===== config.mk =====
export PLATFORM = asap7
export DESIGN_NAME = sar_div_arbiter
export DESIGN_NICKNAME = d
export VERILOG_FILES = /design/src/rtl/yin_pkg.sv /design/src/rtl/rr_arbiter.sv /design/src/rtl/sar_div_arbiter.sv
export SDC_FILE = /design/constraint.sdc
export NUM_CORES = 1
export LEC_CHECK = 0
export ABC_AREA = 1
export BUFFER_PORTS_ARGS = -buffer_cell BUFx2_ASAP7_75t_R
export CORE_MARGIN = 3
export CORE_UTILIZATION = 40
export CORNER = TC
export CTS_CLUSTER_SIZE = 10
export DETAILED_ROUTE_END_ITERATION = 16
export HOLD_SLACK_MARGIN = 10.0
export PLACE_DENSITY = 0.71
export SETUP_SLACK_MARGIN = 5.0
export SLEW_MARGIN = 20
export SYNTH_ARGS = -nofsm -noshare
export SYNTH_HDL_FRONTEND = slang
export SYNTH_SLANG_ARGS = --single-unit

===== constraint.sdc =====
# times in ps, capacitances in fF
create_clock -name clk -period 530 [get_ports clk]
set_input_delay 106 -clock clk [delete_from_list [all_inputs] [get_ports clk]]
set_output_delay 106 -clock clk [all_outputs]
set_load 3 [all_outputs]

===== src/rtl/yin_pkg.sv =====
// Shared types and constants for the divider-sharing logic.
// Holds the arbiter state encoding and the error quotient.
package yin_pkg;

    localparam int DEFAULT_BITS = 64;

    localparam logic [DEFAULT_BITS-1:0] DIV_ERR_RESULT = '1;

    typedef enum logic [1:0] {
        IDLE  = 2'd0,
        START = 2'd1,
        WAIT  = 2'd2,
        RESP  = 2'd3
    } arb_state_t;

endpackage


===== src/rtl/rr_arbiter.sv =====
// Combinational round-robin picker: first request after last_idx,
// wrapping, as a one-hot grant plus its index.
module rr_arbiter #(
    parameter int N  = 4,
    parameter int IW = $clog2(N)
) (
    input  logic [N-1:0]  request,
    input  logic [IW-1:0] last_idx,
    input  logic          enable,
    output logic [N-1:0]  grant,
    output logic [IW-1:0] grant_idx
);

    int            j;
    logic [IW-1:0] jj;

    // Scan farthest-first so the closest candidate overwrites the rest.
    always_comb begin
        grant     = '0;
        grant_idx = '0;
        j         = 0;
        jj        = '0;
        if (enable) begin
            for (int i = N; i >= 1; i--) begin
                j = int'(last_idx) + i;
                if (j >= N) j = j - N;
                jj = IW'(j);
                if (request[jj]) begin
                    grant     = '0;
                    grant[jj] = 1'b1;
                    grant_idx = jj;
                end
            end
        end
    end

endmodule


===== src/rtl/sar_div_arbiter.sv =====
// Shares one SAR divider among NUM_REQ requesters: round-robin grant,
// start pulse, watchdog, and a one-cycle response to the owner.
module sar_div_arbiter
    import yin_pkg::*;
#(
    parameter int NUM_REQ = 4,
    parameter int BITS    = DEFAULT_BITS,
    parameter int TIMEOUT = 255
) (
    input  logic                    clk,
    input  logic                    reset,
    input  logic [NUM_REQ-1:0]      req_valid,
    output logic [NUM_REQ-1:0]      req_ready,
    input  logic [NUM_REQ*BITS-1:0] req_dividendo,
    input  logic [NUM_REQ*BITS-1:0] req_divisor,
    output logic [NUM_REQ-1:0]      resp_valid,
    output logic [BITS-1:0]         resp_result,
    output logic                    resp_error,
    output logic                    busy,
    output logic                    div_reset,
    output logic [BITS-1:0]         div_dividendo,
    output logic [BITS-1:0]         div_divisor,
    input  logic                    div_ready,
    input  logic [BITS-1:0]         div_result
);

    localparam int IW  = $clog2(NUM_REQ);
    localparam int WC  = $clog2(TIMEOUT + 1);
    localparam int WW  = (WC > 8) ? WC : 8;

    arb_state_t     state_q, state_d;
    logic [IW-1:0]  last_q, owner_q;
    logic [BITS-1:0] dvd_q, dvs_q, res_q;
    logic           err_q;
    logic [WW-1:0]  wd_q;

    logic [NUM_REQ-1:0] grant;
    logic [IW-1:0]      grant_idx;
    logic               accept;
    logic [BITS-1:0]    sel_dvd, sel_dvs;
    logic               sel_zero;
    logic               ready_ok;
    logic               wd_hit;

    rr_arbiter #(.N(NUM_REQ)) u_rr (
        .request   (req_valid),
        .last_idx  (last_q),
        .enable    ((state_q == IDLE) && reset),
        .grant     (grant),
        .grant_idx (grant_idx)
    );

    assign accept   = |grant;
    assign sel_dvd  = req_dividendo[int'(grant_idx)*BITS +: BITS];
    assign sel_dvs  = req_divisor[int'(grant_idx)*BITS +: BITS];
    assign sel_zero = (sel_dvs == '0);

    // A zero watchdog marks the first WAIT cycle, where div_ready is stale.
    assign ready_ok = (wd_q != '0) && div_ready;
    assign wd_hit   = (wd_q == WW'(TIMEOUT));

    always_comb begin
        state_d = state_q;
        unique case (state_q)
            IDLE:  if (accept) state_d = sel_zero ? RESP : START;
            START: state_d = WAIT;
            WAIT:  if (ready_ok || wd_hit) state_d = RESP;
            RESP:  state_d = IDLE;
        endcase
    end

    always_ff @(posedge clk or negedge reset) begin
        if (!reset) begin
            state_q <= IDLE;
            last_q  <= IW'(NUM_REQ - 1);
            owner_q <= '0;
            dvd_q   <= '0;
            dvs_q   <= '0;
            res_q   <= '0;
            err_q   <= 1'b0;
            wd_q    <= '0;
        end else begin
            state_q <= state_d;
            unique case (state_q)
                IDLE: begin
                    if (accept) begin
                        dvd_q   <= sel_dvd;
                        dvs_q   <= sel_dvs;
                        owner_q <= grant_idx;
                        last_q  <= grant_idx;
                        if (sel_zero) begin
                            res_q <= BITS'(DIV_ERR_RESULT);
                            err_q <= 1'b1;
                        end
                    end
                end
                START: wd_q <= '0;
                WAIT: begin
                    if (ready_ok) begin
                        res_q <= div_result;
                        err_q <= 1'b0;
                    end else if (wd_hit) begin
                        res_q <= '0;
                        err_q <= 1'b1;
                    end else if (wd_q != '1) begin
                        wd_q <= wd_q + 1'b1;
                    end
                end
                RESP: ;
            endcase
        end
    end

    always_comb begin
        resp_valid = '0;
        if (state_q == RESP) resp_valid[owner_q] = 1'b1;
    end

    assign req_ready     = grant;
    assign resp_result   = res_q;
    assign resp_error    = err_q;
    assign busy          = (state_q != IDLE);
    assign div_reset     = (state_q == START);
    assign div_dividendo = dvd_q;
    assign div_divisor   = dvs_q;

endmodule


# After elaboration in Yosys (flattened, before gate mapping)
# Index checks and enable logic that the tools add are counted.
op_classes:
  addsub: 9
  mul: 0
  div_mod_pow: 0
  n_lt_le_gt_ge: 14
  eq_ne: 12
  n_shift: 2
  muxes: 55
  bitwise_logic: 0
  reduce_logical: 19
op_table:
  columns: ["operator", "count"]
  rows:
  - ["indexed part select 256 x 9 -> 64 bit", 2]
  - ["2-to-1 mux 64 bit", 4]
  - ["case mux 64 bit (2 select lines)", 1]
  - ["zero test 64 bit", 1]
  - ["2-to-1 mux 2 bit", 16]
  - ["2-to-1 mux 4 bit", 6]
  - ["2-to-1 mux 8 bit", 3]
  - ["case mux 8 bit (2 select lines)", 1]
  - ["< comparator 2 x 3 -> 1 bit, second input constant", 5]
  - ["2-to-1 mux 1 bit", 13]
  - ["inequality test 2 bit, second input constant", 6]
  - ["demux 1 bit (select 2 bit)", 5]
  - ["greater-or-equal comparator 2 x 1 -> 1 bit, second input constant", 5]
  - ["greater-or-equal comparator 3 bit, second input constant", 3]
  - ["adder 8 x 1 -> 8 bit, second input constant", 1]
  - ["binary-select mux 1 bit (select 2 bit)", 4]
  - ["== test 8 bit, second input constant", 1]
  - ["inequality test 8 bit, second input constant", 1]
  - ["case mux 2 bit (4 select lines)", 1]
  - ["AND reduction 4 bit", 2]
  - ["nonzero test 8 bit", 1]
  - ["subtractor 2 x 1 -> 2 bit, second input constant", 4]
  - ["logical AND 1 bit", 7]
  - ["adder 2 x 2 -> 3 bit, second input constant", 2]
  - ["other kinds (12)", 16]
word_totals:
  ff_bits: 207
  latch_bits: 0
  ram_bits: 0
  romBits: 0
  input_bits: 583
  memories: 0

# Depth between registers and ports, before layout
# Gate-level depths: netlist of run 1.
depth:
  word_depth: 16
  depth_mapped: 27
  mapped_depth_nobuf: 20

# Hierarchy
# A second synthesis of run 1 with hierarchy kept.
hier_totals:
  hier_cells: 2108
  area_unflattened_um2: 260.166
modules_own_cells:
  columns: ["mod", "n_inst", "cells_each", "area_per_inst_um2", "seq_area_each_um2"]
  rows:
  - ["sar_div_arbiter", 1, 2031, 251.607, 78.470]
  - ["rr_arbiter", 1, 77, 8.558, 0.000]

# Worst setup path before layout of run 1
# OpenSTA, ideal clock, no wires.
synth_timing:
  path_type: "input to register"
  start: "input port req_valid[3]"
  end: "register res_q[10], in the netlist resp_result[10]"
  arrival_ps: 526.8
  t_required_ps: 507.8
  path_slack_ps: -19.0
  path_stages: 24
  path_buffers: 5
  path_cell_list: "INVx1 NOR2x2 NOR2x1 NOR2x1 INVx1 NOR2x1 OAI21x1 AOI21x1 BUFx3 BUFx12f BUFx3 AOI21x1 INVx1 NAND2x1 NOR2x1 NAND2x1 NOR2x1 NAND2x1 NOR2x1 AOI21x1 BUFx6f BUFx12f OAI21x1 NAND2x2"
synth_via:
  elab_chain_len: 11
  word_cells_on_any_way: 24
  classes_between: "eq/ne: 2; shift: 1; mux: 18; reduce/logical: 3"
synth_rtl:
  columns: ["element", "line_no", "rtl"]
  rows:
  - ["from (decl)", "sar_div_arbiter.sv:12", "input logic [NUM_REQ-1:0] req_valid,"]
  - ["binary-select mux 1 bit (select 2 bit)", "rr_arbiter.sv:28", "if (request[jj]) begin"]
  - ["2-to-1 mux 1 bit (not written as such)", "rr_arbiter.sv:28", null]
  - ["2-to-1 mux 2 bit (4 in a row)", "rr_arbiter.sv:28", null]
  - ["2-to-1 mux 2 bit", "rr_arbiter.sv:23", "if (enable) begin"]
  - ["indexed part select 256 x 9 -> 64 bit", "sar_div_arbiter.sv:55", "assign sel_dvs = req_divisor[int'(grant_idx)*BITS +: BITS];"]
  - ["zero test 64 bit", "sar_div_arbiter.sv:56", "assign sel_zero = (sel_dvs == '0);"]
  - ["inequality test 2 bit (no line)", null, null]
  - ["AND reduction 4 bit (no line) (*)", null, null]
  - ["to (signal assigned)", "sar_div_arbiter.sv:92", "res_q <= BITS'(DIV_ERR_RESULT);"]
  - ["to (signal assigned)", "sar_div_arbiter.sv:100", "res_q <= div_result;"]
  - ["to (decl)", "sar_div_arbiter.sv:33", "logic [BITS-1:0] dvd_q, dvs_q, res_q;"]
# Every way passes the cells marked *; elsewhere a longest branch is shown, timed or not. The select of a mux whose other input is x is not followed.
# A chain may end at the register's enable or synchronous reset.

# Worst setup path after layout of run 1
layout_timing:
  start: "register last_q[0]"
  end: "register res_q[11], in the netlist resp_result[11]"
layout_via:
  elab_chain_len: 16
  word_cells_on_any_way: 64
  classes_between: "add/sub: 8; order compare: 12; eq/ne: 2; shift: 1; mux: 34; reduce/logical: 7"
layout_rtl:
  columns: ["element", "line_no", "rtl"]
  rows:
  - ["from (decl)", "sar_div_arbiter.sv:32", "logic [IW-1:0] last_q, owner_q;"]
  - ["from (signal assigned)", "sar_div_arbiter.sv:75", "last_q <= IW'(NUM_REQ - 1);"]
  - ["from (signal assigned)", "sar_div_arbiter.sv:90", "last_q <= grant_idx;"]
  - ["parallel branches: the longest is 15 deep, another holds adder 2 x 3 -> 4 bit", null, null]
  - ["AND reduction 4 bit (no line) (*)", null, null]
# Mark *: on every way between the ends. The select of a mux whose other input is x is not followed.

==> results of run 1 <==
[Yosys cell counts, types with 28 or more instances]
cell type | number | area (um^2)
NAND2x2_ASAP7_75t_R | 61 | 8.89
AO21x1_ASAP7_75t_R | 286 | 25.0
AND2x2_ASAP7_75t_R | 131 | 11.5
NOR2x1_ASAP7_75t_R | 331 | 29.0
OAI21x1_ASAP7_75t_R | 151 | 17.6
BUFx3_ASAP7_75t_R | 28 | 2.45
INVx1_ASAP7_75t_R | 299 | 13.1
DFFASRHQNx1_ASAP7_75t_R | 207 | 78.5
NAND2x1_ASAP7_75t_R | 246 | 21.5
NAND3x1_ASAP7_75t_R | 69 | 11.1
BUFx2_ASAP7_75t_R | 101 | 7.36
OA21x2_ASAP7_75t_R | 107 | 10.9
AOI21x1_ASAP7_75t_R | 92 | 10.7
[flip-flops by register name, indices dropped and copies added, names as in the netlist]
name and flops:
resp_result 64, last_q 2, resp_error 1, owner_q 2, div_divisor 64, wd_q 8
div_dividendo 64, state_q 2
[cell type report]
class / instances / area (um^2) / area share, %
Timing Repair Buffer: 1040 / 87.2 / 24.1
Multi-Input combinational cell: 1556 / 159 / 44.0
Tap cell: 236 / 6.88 / 1.90
Tie cell: 207 / 9.05 / 2.50
Sequential cell: 207 / 78.5 / 21.7
Inverter: 302 / 13.3 / 3.68
Clock buffer: 25 / 7.46 / 2.06
Clock inverter: 1 / 0.379 / 0.105
[cells by family (layout without fill, tap and decap cells)]
group           count (synthesis)  after routing
simple gates                  856            856
other cells                     1            207
compound gates                699            699
buf+inv                       469           1368
flops                         207            207
xor+xnor                        1              1
[worst max-delay path, cell delays in order, from the launching register on]
cell and delay (ps):
DFFASRHQNx1_ASAP7_75t_R 65, BUFx6f_ASAP7_75t_R 27, BUFx3_ASAP7_75t_R 23, AND2x2_ASAP7_75t_R 26
NOR2x1_ASAP7_75t_R 17, NAND2x1_ASAP7_75t_R 18, NAND3x1_ASAP7_75t_R 21, NOR2x1_ASAP7_75t_R 14
OAI21x1_ASAP7_75t_R 28, BUFx3_ASAP7_75t_R 28, BUFx6f_ASAP7_75t_R 20, BUFx12f_ASAP7_75t_R 20
OAI21x1_ASAP7_75t_R 11, NOR2x1_ASAP7_75t_R 13, NOR2x1_ASAP7_75t_R 19, NAND2x1_ASAP7_75t_R 23
BUFx3_ASAP7_75t_R 22, NOR2x1_ASAP7_75t_R 12, NAND2x1_ASAP7_75t_R 16, NOR2x1_ASAP7_75t_R 14
NAND2x1_ASAP7_75t_R 20, OAI21x1_ASAP7_75t_R 13, BUFx6f_ASAP7_75t_R 24, BUFx24_ASAP7_75t_R 31
NAND3x1_ASAP7_75t_R 28, NAND2x2_ASAP7_75t_R 10
[per-layer routing]
layer	global-route usage, %	vias up	share of wire [%]
M1	-	9095	-
M2	23.4	12565	30
M3	18.9	2016	37
M4	8.37	584	19
M5	8.97	4	14
M6	0	0	0
M7	0	-	0
[worst min path at each step]
stage            start                end  slack [ps]
2_1_floorplan  wd_q[1]            wd_q[1]          58
3_3_place_gp   wd_q[1]            wd_q[1]          59
3_5_place_dp   wd_q[1]            wd_q[1]          60
4_1_cts          reset  div_dividendo[57]          31
5_1_grt          reset  div_dividendo[29]          33
6_report         reset  div_dividendo[57]          37
[through the flow]
| step | area, um^2 | total power [mW] |
|---|---|---|
| 6_report | 362 | 5.10 |
| 5_1_grt | 362 | 5.30 |
| 4_1_cts | 359 | 5.06 |
| 3_5_place_dp | 346 | 4.47 |
| 3_3_place_gp | 346 | 4.45 |
| 2_1_floorplan | 275 | 3.58 |
[what timing repair did]
item | in CTS | in global routing
gates cloned | 8 | 8
pin swaps | 1 | 9
setup buffers | 7 | 5
resized for setup | 42 | 39
endpoints found under the setup margin | 94 | 121
[power by group through the flow]
stage          sequential [mW]  combinational [mW]  clock (mW)
2_1_floorplan            0.860                2.72           0
3_3_place_gp             0.863                3.59           0
4_1_cts                  0.859                3.70       0.503
6_report                 0.859                3.74       0.497
5_1_grt                  0.869                3.91       0.521
3_5_place_dp             0.867                3.60           0
==> impl_metrics.xml, run 1 <==
<?xml version="1.0" encoding="UTF-8"?>
<metrics>
  <group name="outcome">
    <metric name="run_status" unit="">finished with violations</metric>
    <metric name="failing_checks" unit="">negative setup slack</metric>
  </group>
  <group name="critical_path">
    <metric name="rr_endpoint" unit="">resp_result[11]</metric>
    <metric name="rr_worst_depth" unit="">25</metric>
    <metric name="crit_start" unit="">last_q[0]</metric>
    <metric name="crit_arrival" unit="ps">684</metric>
    <metric name="timing.critical_path.required" unit="ps">614</metric>
    <metric name="cp-start-kind" unit="">flop</metric>
    <metric name="worst-r2r-setup-slack" unit="ps">-70</metric>
    <metric name="worst-path-max-fanout" unit="">17</metric>
    <metric name="end_kind" unit="">flop</metric>
    <metric name="timing.setup.critical_path_class" unit="">flop to flop</metric>
    <metric name="setup.worst_path.end" unit="">resp_result[11]</metric>
    <metric name="regToRegStartpoint" unit="">last_q[0]</metric>
  </group>
  <group name="timing">
    <metric name="worst_slew_pin_slew" unit="ps">289</metric>
    <metric name="rsz_0062_raised_after_global_routing" unit="">yes</metric>
    <metric name="fin_worst_skew" unit="ps">9.22</metric>
    <metric name="final_min_period_over_clock_period" unit="%">113</metric>
    <metric name="hold_ws" unit="ps">36.9</metric>
    <metric name="fmaxAchievable" unit="MHz">1670</metric>
    <metric name="report.final.slew_viol_count" unit="">0</metric>
    <metric name="final_period_minus_worst_setup_slack" unit="ps">600</metric>
    <metric name="setup_ws" unit="ps">-70.2</metric>
    <metric name="setup_tns" unit="ps">-5065</metric>
    <metric name="maxSlewHeadroom" unit="%">9.58</metric>
    <metric name="setup_viol_count_final" unit="">100</metric>
    <metric name="final-hold-violation-count" unit="">0</metric>
  </group>
  <group name="clock_tree">
    <metric name="clock_tree.htree_level_count" unit="">1</metric>
    <metric name="cts_hold_repair.buffers" unit="">0</metric>
    <metric name="tritoncts.num_buffers" unit="">24</metric>
    <metric name="clk_path_buf_depth" unit="">3</metric>
    <metric name="cts_tree" unit="">built</metric>
    <metric name="path_clk_slew" unit="ps">11</metric>
    <metric name="tritoncts_num_sinks" unit="">207</metric>
    <metric name="clock-root-buffer" unit="">BUFx8_ASAP7_75t_R</metric>
    <metric name="insertion_delay" unit="ps">96</metric>
  </group>
  <group name="job">
    <metric name="maxCapViolCount" unit="">0</metric>
  </group>
  <group name="routing">
    <metric name="routedLengthm2" unit="mm">3.14</metric>
    <metric name="antenna_violating_nets_post_route" unit="">0</metric>
    <metric name="vias" unit="">24264</metric>
    <metric name="first_iter_violations" unit="">560</metric>
    <metric name="detail_route.vias_per_cell" unit="">6.79</metric>
    <metric name="first_pass_iters" unit="">4</metric>
    <metric name="dr_wl_m3" unit="mm">3.94</metric>
    <metric name="wl_m4" unit="mm">1.97</metric>
    <metric name="drt-wirelength-per-cell" unit="um">2.94</metric>
    <metric name="final_routed_wirelength" unit="mm">10.5</metric>
    <metric name="post-route-drc-count" unit="">0</metric>
  </group>
  <group name="floorplanning">
    <metric name="number_of_ports_placed_on_the_die_boundary" unit="">786</metric>
    <metric name="placeableCoreArea" unit="um^2">652</metric>
    <metric name="initial_core_util" unit="%">40.7</metric>
    <metric name="fp.dieArea" unit="mm^2">0.00101</metric>
    <metric name="vert_die_dim" unit="um">31.8</metric>
    <metric name="floorplan.die.width" unit="um">31.8</metric>
    <metric name="fp-row-count" unit="">94</metric>
  </group>
  <group name="placed_design">
    <metric name="buffer_ports.inserted" unit="">785</metric>
    <metric name="pre_cts_ws" unit="ps">-92.6</metric>
    <metric name="place.detailed.hpwl" unit="mm">8.72</metric>
    <metric name="place_inst" unit="">3520</metric>
    <metric name="gp_congestion" unit="">0.602</metric>
  </group>
  <group name="final_layout">
    <metric name="antennaDiodeCount" unit="">0</metric>
    <metric name="finalCoreUtilization" unit="%">55.5</metric>
    <metric name="most_common_library_cell_in_the_layout_ignoring_fill_and_taps" unit="">BUFx2_ASAP7_75t_R</metric>
    <metric name="layout.nets" unit="">3921</metric>
    <metric name="final_cell_count_no_fill" unit="">3574</metric>
    <metric name="most-common-layout-cells" unit="">BUFx2_ASAP7_75t_R, NOR2x1_ASAP7_75t_R, INVx1_ASAP7_75t_R</metric>
    <metric name="layout-drive-gt1-share" unit="%">42.5</metric>
    <metric name="area_delta_synth_final" unit="%">36.5</metric>
    <metric name="fillCellCount" unit="">3554</metric>
  </group>
  <group name="synth">
    <metric name="async_flop_share" unit="%">100</metric>
    <metric name="synthAdderAreaFrac" unit="%">0</metric>
    <metric name="ys_seq_area_share" unit="%">29.6</metric>
    <metric name="synth_compound_gate_area_share" unit="%">27.7</metric>
    <metric name="yosys_register_bits" unit="">207</metric>
    <metric name="dominantRegCellSynth" unit="">DFFASRHQNx1_ASAP7_75t_R</metric>
    <metric name="synth_comb_area_leader" unit="">simple AND/OR/NAND/NOR gates</metric>
    <metric name="syn_area_per_cell" unit="um^2">0.119</metric>
    <metric name="count_of_warnings_emitted_by_yosys" unit="">1</metric>
    <metric name="synth_xor_xnor_area_share" unit="%">0.0604</metric>
    <metric name="postSynthCellCount" unit="">2233</metric>
    <metric name="simple_gate_share_of_the_synthesized_area" unit="%">31.6</metric>
    <metric name="syn-cell-area" unit="um^2">265</metric>
    <metric name="synthDistinctLibCells" unit="">33</metric>
  </group>
  <group name="pwr">
    <metric name="cellLeakagePower" unit="nW">285</metric>
    <metric name="pwr-share-seq" unit="%">16.8</metric>
    <metric name="total_switching_power" unit="mW">2.42</metric>
    <metric name="ir_worst_vdd" unit="uV">4890</metric>
    <metric name="p_clk_share" unit="%">9.8</metric>
    <metric name="switching_share" unit="%">47.4</metric>
    <metric name="p_per_area" unit="mW/mm^2">14100</metric>
    <metric name="p_comb_share" unit="%">73.4</metric>
    <metric name="power.internal" unit="mW">2.68</metric>
  </group>
  <group name="min_path">
    <metric name="min-delay-path-class" unit="">input pin to async pin</metric>
  </group>
  <group name="global_route">
    <metric name="grt-ovfl-total" unit="">0</metric>
    <metric name="groute.usage.overall" unit="%">11.8</metric>
    <metric name="grt_first_pass_wirelength" unit="mm">14.4</metric>
    <metric name="grt_start_max_net_pins" unit="">93</metric>
    <metric name="first_global_vias" unit="">21909</metric>
  </group>
</metrics>
(Power assumes the default switching activity.)
==> run 2: changes to the inputs <==
- CELL_PAD_IN_SITES_DETAIL_PLACEMENT: default -> 1
- CELL_PAD_IN_SITES_GLOBAL_PLACEMENT: default -> 1
- CORE_UTILIZATION: 40 -> 35
- PLACE_DENSITY: 0.71 -> 0.81
==> impl_metrics.xml, run 2 (same netlist as run 1, synthesis figures left out) <==
<?xml version="1.0" encoding="UTF-8"?>
<metrics>
  <group name="floorplanning">
    <metric name="initial_core_util" unit="%">35.4</metric>
    <metric name="floorplan.die.width" unit="um">33.5</metric>
    <metric name="placeableCoreArea" unit="um^2">750</metric>
    <metric name="number_of_ports_placed_on_the_die_boundary" unit="">786</metric>
    <metric name="fp.dieArea" unit="mm^2">0.00112</metric>
    <metric name="fp-row-count" unit="">101</metric>
    <metric name="vert_die_dim" unit="um">33.5</metric>
  </group>
  <group name="clock_tree">
    <metric name="clock-root-buffer" unit="">BUFx8_ASAP7_75t_R</metric>
    <metric name="path_clk_slew" unit="ps">12</metric>
    <metric name="cts_tree" unit="">built</metric>
    <metric name="clock_tree.htree_level_count" unit="">1</metric>
    <metric name="tritoncts.num_buffers" unit="">24</metric>
    <metric name="clk_path_buf_depth" unit="">3</metric>
    <metric name="cts_hold_repair.buffers" unit="">0</metric>
    <metric name="tritoncts_num_sinks" unit="">207</metric>
    <metric name="insertion_delay" unit="ps">96</metric>
  </group>
  <group name="critical_path">
    <metric name="rr_endpoint" unit="">resp_result[38]</metric>
    <metric name="timing.critical_path.required" unit="ps">614</metric>
    <metric name="regToRegStartpoint" unit="">last_q[0]</metric>
    <metric name="critPathSlowestCell" unit="">DFFASRHQNx1_ASAP7_75t_R</metric>
    <metric name="crit_path_max_incr_delay" unit="ps">59</metric>
    <metric name="crit_start" unit="">last_q[0]</metric>
    <metric name="worst-path-max-fanout" unit="">28</metric>
    <metric name="end_kind" unit="">flop</metric>
    <metric name="worst-r2r-setup-slack" unit="ps">-78</metric>
    <metric name="crit_arrival" unit="ps">692</metric>
    <metric name="timing.setup.critical_path_class" unit="">flop to flop</metric>
    <metric name="cp.depth" unit="">27</metric>
    <metric name="path_common_cell" unit="">NAND2x1_ASAP7_75t_R</metric>
    <metric name="critPathTopFamily" unit="">buffers and inverters</metric>
    <metric name="rr_worst_depth" unit="">27</metric>
    <metric name="worstPathBufferInverterCount" unit="">10</metric>
    <metric name="setup.worst_path.end" unit="">resp_result[38]</metric>
    <metric name="cp-start-kind" unit="">flop</metric>
  </group>
  <group name="timing">
    <metric name="worst_slew_pin_slew" unit="ps">228</metric>
    <metric name="report.final.slew_viol_count" unit="">0</metric>
    <metric name="final-hold-violation-count" unit="">0</metric>
    <metric name="fin_worst_skew" unit="ps">10.6</metric>
    <metric name="maxSlewHeadroom" unit="%">28.9</metric>
    <metric name="rsz_0062_raised_after_global_routing" unit="">yes</metric>
    <metric name="setup_viol_count_final" unit="">68</metric>
    <metric name="fmaxAchievable" unit="MHz">1640</metric>
    <metric name="final_period_minus_worst_setup_slack" unit="ps">608</metric>
    <metric name="setup_ws" unit="ps">-78.2</metric>
    <metric name="final_min_period_over_clock_period" unit="%">115</metric>
  </group>
  <group name="final_layout">
    <metric name="area_delta_synth_final" unit="%">37.8</metric>
    <metric name="finalCoreUtilization" unit="%">48.8</metric>
    <metric name="most-common-layout-cells" unit="">BUFx2_ASAP7_75t_R, NOR2x1_ASAP7_75t_R, INVx1_ASAP7_75t_R</metric>
    <metric name="layout-drive-gt1-share" unit="%">43.3</metric>
    <metric name="antennaDiodeCount" unit="">0</metric>
    <metric name="fillCellCount" unit="">5521</metric>
    <metric name="most_common_library_cell_in_the_layout_ignoring_fill_and_taps" unit="">BUFx2_ASAP7_75t_R</metric>
    <metric name="layout.nets" unit="">3940</metric>
  </group>
  <group name="routing">
    <metric name="final_routed_wirelength" unit="mm">11.2</metric>
    <metric name="first_pass_iters" unit="">6</metric>
    <metric name="vias" unit="">24481</metric>
    <metric name="dr_wl_m3" unit="mm">4.50</metric>
    <metric name="detail_route.vias_per_cell" unit="">6.78</metric>
    <metric name="drt-wirelength-per-cell" unit="um">3.11</metric>
    <metric name="wl_m4" unit="mm">1.80</metric>
    <metric name="antenna_violating_nets_post_route" unit="">0</metric>
    <metric name="post-route-drc-count" unit="">0</metric>
    <metric name="routedLengthm2" unit="mm">3.40</metric>
    <metric name="first_iter_violations" unit="">451</metric>
  </group>
  <group name="outcome">
    <metric name="run_status" unit="">finished with violations</metric>
    <metric name="failing_checks" unit="">negative setup slack</metric>
  </group>
  <group name="placed_design">
    <metric name="gp_congestion" unit="">0.595</metric>
    <metric name="place.detailed.hpwl" unit="mm">9.23</metric>
    <metric name="buffer_ports.inserted" unit="">785</metric>
  </group>
  <group name="pwr">
    <metric name="report.power.total" unit="mW">5.20</metric>
    <metric name="cellLeakagePower" unit="nW">288</metric>
    <metric name="p_per_area" unit="mW/mm^2">14200</metric>
    <metric name="ir_worst_vdd" unit="uV">7370</metric>
  </group>
  <group name="job">
    <metric name="maxCapViolCount" unit="">0</metric>
  </group>
  <group name="global_route">
    <metric name="grt_first_pass_wirelength" unit="mm">15.2</metric>
    <metric name="groute.usage.overall" unit="%">11.3</metric>
    <metric name="grt-ovfl-total" unit="">0</metric>
    <metric name="first_global_vias" unit="">23485</metric>
    <metric name="grt_start_max_net_pins" unit="">116</metric>
  </group>
  <group name="min_path">
    <metric name="min-delay-path-class" unit="">input pin to async pin</metric>
  </group>
</metrics>
## run 2: timing repair
item,CTS,global route
setup buffers,6,27
endpoints found under the setup margin,68,74
gates resized for setup,21,59
pin swaps,4,15
cloned,4,4
## run 2: metal layers
| metal | share of wire [%] | track usage (%) |
|---|---|---|
| M3 | 40 | 19.2 |
| M7 | 0 | 0 |
| M2 | 30 | 21.1 |
| M4 | 16 | 7.55 |
| M5 | 14 | 8.56 |
| M6 | 0 | 0 |
## run 2: how the worst min path moves through the flow
stage	to	start	cells after the start	slack, ps
floorplan	wd_q[1]	wd_q[1]	1	58
global placement	wd_q[1]	wd_q[1]	1	59
detailed placement	wd_q[1]	wd_q[1]	1	60
CTS	div_dividendo[7]	reset	2	30
global route	div_dividendo[7]	reset	2	34
finish	div_dividendo[29]	reset	2	40
## run 2: final cells by class
type	instances	area, um^2	area share (%)
tap	253	7.38	2.02
tie	207	9.05	2.48
sequential	207	78.5	21.5
clock buffer	26	7.79	2.13
timing repair buffer	1059	89.4	24.5
inverter	302	13.3	3.64
multi-input combinational	1556	160	43.8
## run 2: metrics by stage
stage                     hold WS (ps)  worst slack, ps  setup TNS [ps]  instance area [um^2]  cells
after floorplan                   57.8            -13.1            -783                   275   2439
after global placement            59.0            -86.1           -5373                   348   3542
after detailed placement          60.3            -96.1           -5871                   348   3542
after CTS                         30.0            -55.0           -3459                   358   3578
after global routing              34.4             -103           -6315                   366   3610
final                             39.6            -78.2           -4578                   366   3610
## run 2: where the power goes
part           switching, mW  total, mW  internal, mW
combinational           2.19       3.83          1.64
clock                  0.198      0.507         0.309
sequential            0.0684      0.860         0.791
## run 2: worst register-to-register path: cells and delay by family (launching register included)
family / cells / stage delay (ps)
flops: 1 / 59
buf+inv: 10 / 229
simple gates: 12 / 228
compound gates: 5 / 81
==> run 3: changes to the inputs <==
- CTS_CLUSTER_DIAMETER: default -> 20
- RECOVER_POWER: default -> 25
==> impl_metrics.xml, run 3 (same netlist as run 1, synthesis figures left out) <==
<?xml version="1.0" encoding="UTF-8"?>
<metrics>
  <group name="min_path">
    <metric name="min-delay-path-class" unit="">input pin to flop</metric>
  </group>
  <group name="critical_path">
    <metric name="cp-start-kind" unit="">flop</metric>
    <metric name="timing.critical_path.required" unit="ps">614</metric>
    <metric name="critPathTopFamily" unit="">buffers and inverters</metric>
    <metric name="worstPathBufferInverterCount" unit="">10</metric>
    <metric name="crit_arrival" unit="ps">693</metric>
    <metric name="end_kind" unit="">flop</metric>
    <metric name="path_common_cell" unit="">NAND2x1_ASAP7_75t_R</metric>
    <metric name="critPathSlowestCell" unit="">DFFASRHQNx1_ASAP7_75t_R</metric>
    <metric name="crit_path_max_incr_delay" unit="ps">59</metric>
    <metric name="timing.setup.critical_path_class" unit="">flop to flop</metric>
    <metric name="worst-path-max-fanout" unit="">28</metric>
  </group>
  <group name="pwr">
    <metric name="ir_worst_vdd" unit="uV">7370</metric>
    <metric name="cellLeakagePower" unit="nW">288</metric>
    <metric name="p_per_area" unit="mW/mm^2">14200</metric>
    <metric name="switching_share" unit="%">47.2</metric>
    <metric name="pwr-share-seq" unit="%">16.6</metric>
    <metric name="p_clk_share" unit="%">9.8</metric>
    <metric name="power.internal" unit="mW">2.74</metric>
    <metric name="total_switching_power" unit="mW">2.45</metric>
    <metric name="p_comb_share" unit="%">73.7</metric>
  </group>
  <group name="clock_tree">
    <metric name="clk_path_buf_depth" unit="">3</metric>
    <metric name="insertion_delay" unit="ps">96</metric>
    <metric name="clock-root-buffer" unit="">BUFx8_ASAP7_75t_R</metric>
    <metric name="cts_tree" unit="">built</metric>
    <metric name="path_clk_slew" unit="ps">12</metric>
    <metric name="cts_hold_repair.buffers" unit="">0</metric>
    <metric name="tritoncts_num_sinks" unit="">207</metric>
    <metric name="tritoncts.num_buffers" unit="">24</metric>
    <metric name="clock_tree.htree_level_count" unit="">1</metric>
  </group>
  <group name="routing">
    <metric name="post-route-drc-count" unit="">0</metric>
    <metric name="vias" unit="">24487</metric>
    <metric name="final_routed_wirelength" unit="mm">11.2</metric>
    <metric name="antenna_violating_nets_post_route" unit="">0</metric>
    <metric name="first_pass_iters" unit="">5</metric>
    <metric name="detail_route.vias_per_cell" unit="">6.78</metric>
    <metric name="drt-wirelength-per-cell" unit="um">3.11</metric>
    <metric name="first_iter_violations" unit="">444</metric>
  </group>
  <group name="floorplanning">
    <metric name="number_of_ports_placed_on_the_die_boundary" unit="">786</metric>
    <metric name="initial_core_util" unit="%">35.4</metric>
    <metric name="vert_die_dim" unit="um">33.5</metric>
    <metric name="placeableCoreArea" unit="um^2">750</metric>
    <metric name="floorplan.die.width" unit="um">33.5</metric>
    <metric name="fp.dieArea" unit="mm^2">0.00112</metric>
    <metric name="fp-row-count" unit="">101</metric>
  </group>
  <group name="outcome">
    <metric name="failing_checks" unit="">max-slew violations, negative setup slack</metric>
    <metric name="run_status" unit="">finished with violations</metric>
  </group>
  <group name="final_layout">
    <metric name="layout-drive-gt1-share" unit="%">43.3</metric>
    <metric name="layout.nets" unit="">3940</metric>
    <metric name="antennaDiodeCount" unit="">0</metric>
    <metric name="most-common-layout-cells" unit="">BUFx2_ASAP7_75t_R, NOR2x1_ASAP7_75t_R, INVx1_ASAP7_75t_R</metric>
    <metric name="most_common_library_cell_in_the_layout_ignoring_fill_and_taps" unit="">BUFx2_ASAP7_75t_R</metric>
    <metric name="fillCellCount" unit="">5525</metric>
    <metric name="final_cell_count_no_fill" unit="">3610</metric>
    <metric name="seq_area" unit="um^2">78.5</metric>
    <metric name="multi_input_area" unit="um^2">160</metric>
    <metric name="area_delta_synth_final" unit="%">37.7</metric>
  </group>
  <group name="global_route">
    <metric name="grt-ovfl-total" unit="">0</metric>
    <metric name="grt_start_max_net_pins" unit="">116</metric>
    <metric name="first_global_vias" unit="">23485</metric>
    <metric name="groute.usage.overall" unit="%">11.3</metric>
    <metric name="grt_first_pass_wirelength" unit="mm">15.2</metric>
  </group>
  <group name="placed_design">
    <metric name="place.detailed.hpwl" unit="mm">9.23</metric>
    <metric name="place_inst" unit="">3542</metric>
    <metric name="pre_cts_ws" unit="ps">-96.1</metric>
    <metric name="buffer_ports.inserted" unit="">785</metric>
    <metric name="gp_congestion" unit="">0.595</metric>
  </group>
  <group name="timing">
    <metric name="maxSlewHeadroom" unit="%">-28.5</metric>
    <metric name="final_min_period_over_clock_period" unit="%">115</metric>
    <metric name="setup_ws" unit="ps">-79.0</metric>
    <metric name="setup_viol_count_final" unit="">69</metric>
    <metric name="fin_worst_skew" unit="ps">10.4</metric>
    <metric name="rsz_0062_raised_after_global_routing" unit="">yes</metric>
    <metric name="worst_slew_pin_slew" unit="ps">411</metric>
    <metric name="fmaxAchievable" unit="MHz">1640</metric>
    <metric name="final_period_minus_worst_setup_slack" unit="ps">609</metric>
    <metric name="report.final.slew_viol_count" unit="">85</metric>
    <metric name="final-hold-violation-count" unit="">0</metric>
  </group>
  <group name="job">
    <metric name="maxCapViolCount" unit="">0</metric>
  </group>
</metrics>
==> run 3: changes by cell type in the layout (fill, tap and decap cells not counted) <==
cell / previous run / this run
BUFx6f_ASAP7_75t_R: 56 / 53
BUFx2_ASAP7_75t_R: 780 / 784
BUFx3_ASAP7_75t_R: 195 / 194
==> run 3: tightest hold or removal path, stage by stage <==
cell and delay [ps]:
BUFx2_ASAP7_75t_R 15, AO21x1_ASAP7_75t_R 23, NAND3x2_ASAP7_75t_R 13, NAND2x2_ASAP7_75t_R 7
==> run 3: through the flow <==
stage | hold WS (ps) | power [mW] | utilization [%] | TNS (ps) | instance area, um^2
finish | 57.3 | 5.20 | 48.8 | -4565 | 366
CTS | 30.0 | 5.10 | 47.8 | -3459 | 358
floorplan | 57.8 | 3.58 | - | -783 | 275
global route | 51.7 | 5.41 | 48.8 | -6315 | 366
detailed placement | 60.3 | 4.54 | 46.5 | -5871 | 348
global placement | 59.0 | 4.51 | 46.5 | -5373 | 348
==> run 3: final timing paths <==
path	startpoint	to	slack (ps)	cells past startpoint
setup reg to reg	last_q[0]	resp_result[38]	-79	27
min in group asynchronous	reset	div_dividendo[63]	59	2
hold / removal	div_result[16]	resp_result[16]	57	4
max in group asynchronous	reset	resp_result[40]	203	4
setup / recovery	last_q[0]	resp_result[38]	-79	27
hold reg to reg	wd_q[1]	wd_q[1]	59	1
==> run 3: what timing repair did <==
item,in CTS,in global routing
setup buffers,6,27
gates resized for setup,21,59
cloned,4,4
pin swaps,4,15
setup endpoints to repair,68,74
==> run 3: power by group through the flow <==
stage / registers [mW] / clock network (mW) / logic, mW
floorplan: 0.860 / 0 / 2.72
global placement: 0.863 / 0 / 3.64
detailed placement: 0.869 / 0 / 3.67
CTS: 0.861 / 0.516 / 3.72
global route: 0.870 / 0.532 / 4.01
finish: 0.860 / 0.507 / 3.83
==> run 3: layout make-up <==
class / instances / share of cell area [%]
multi-input combinational: 1556 / 43.9
timing repair buffer: 1059 / 24.4
sequential: 207 / 21.5
inverter: 302 / 3.65
tie: 207 / 2.48
clock buffer: 26 / 2.13
tap: 253 / 2.02
==> run 3: per-layer routing <==
layer	vias to the layer above	GRT usage, %	share of wire [%]	wire [um]
M1	9133	-	-	-
M3	1682	19.2	40	4510
M2	13035	21.1	30	3410
M4	637	7.55	16	1800
M7	-	0	0	0
M5	0	8.56	14	1530
M6	0	0	0	0
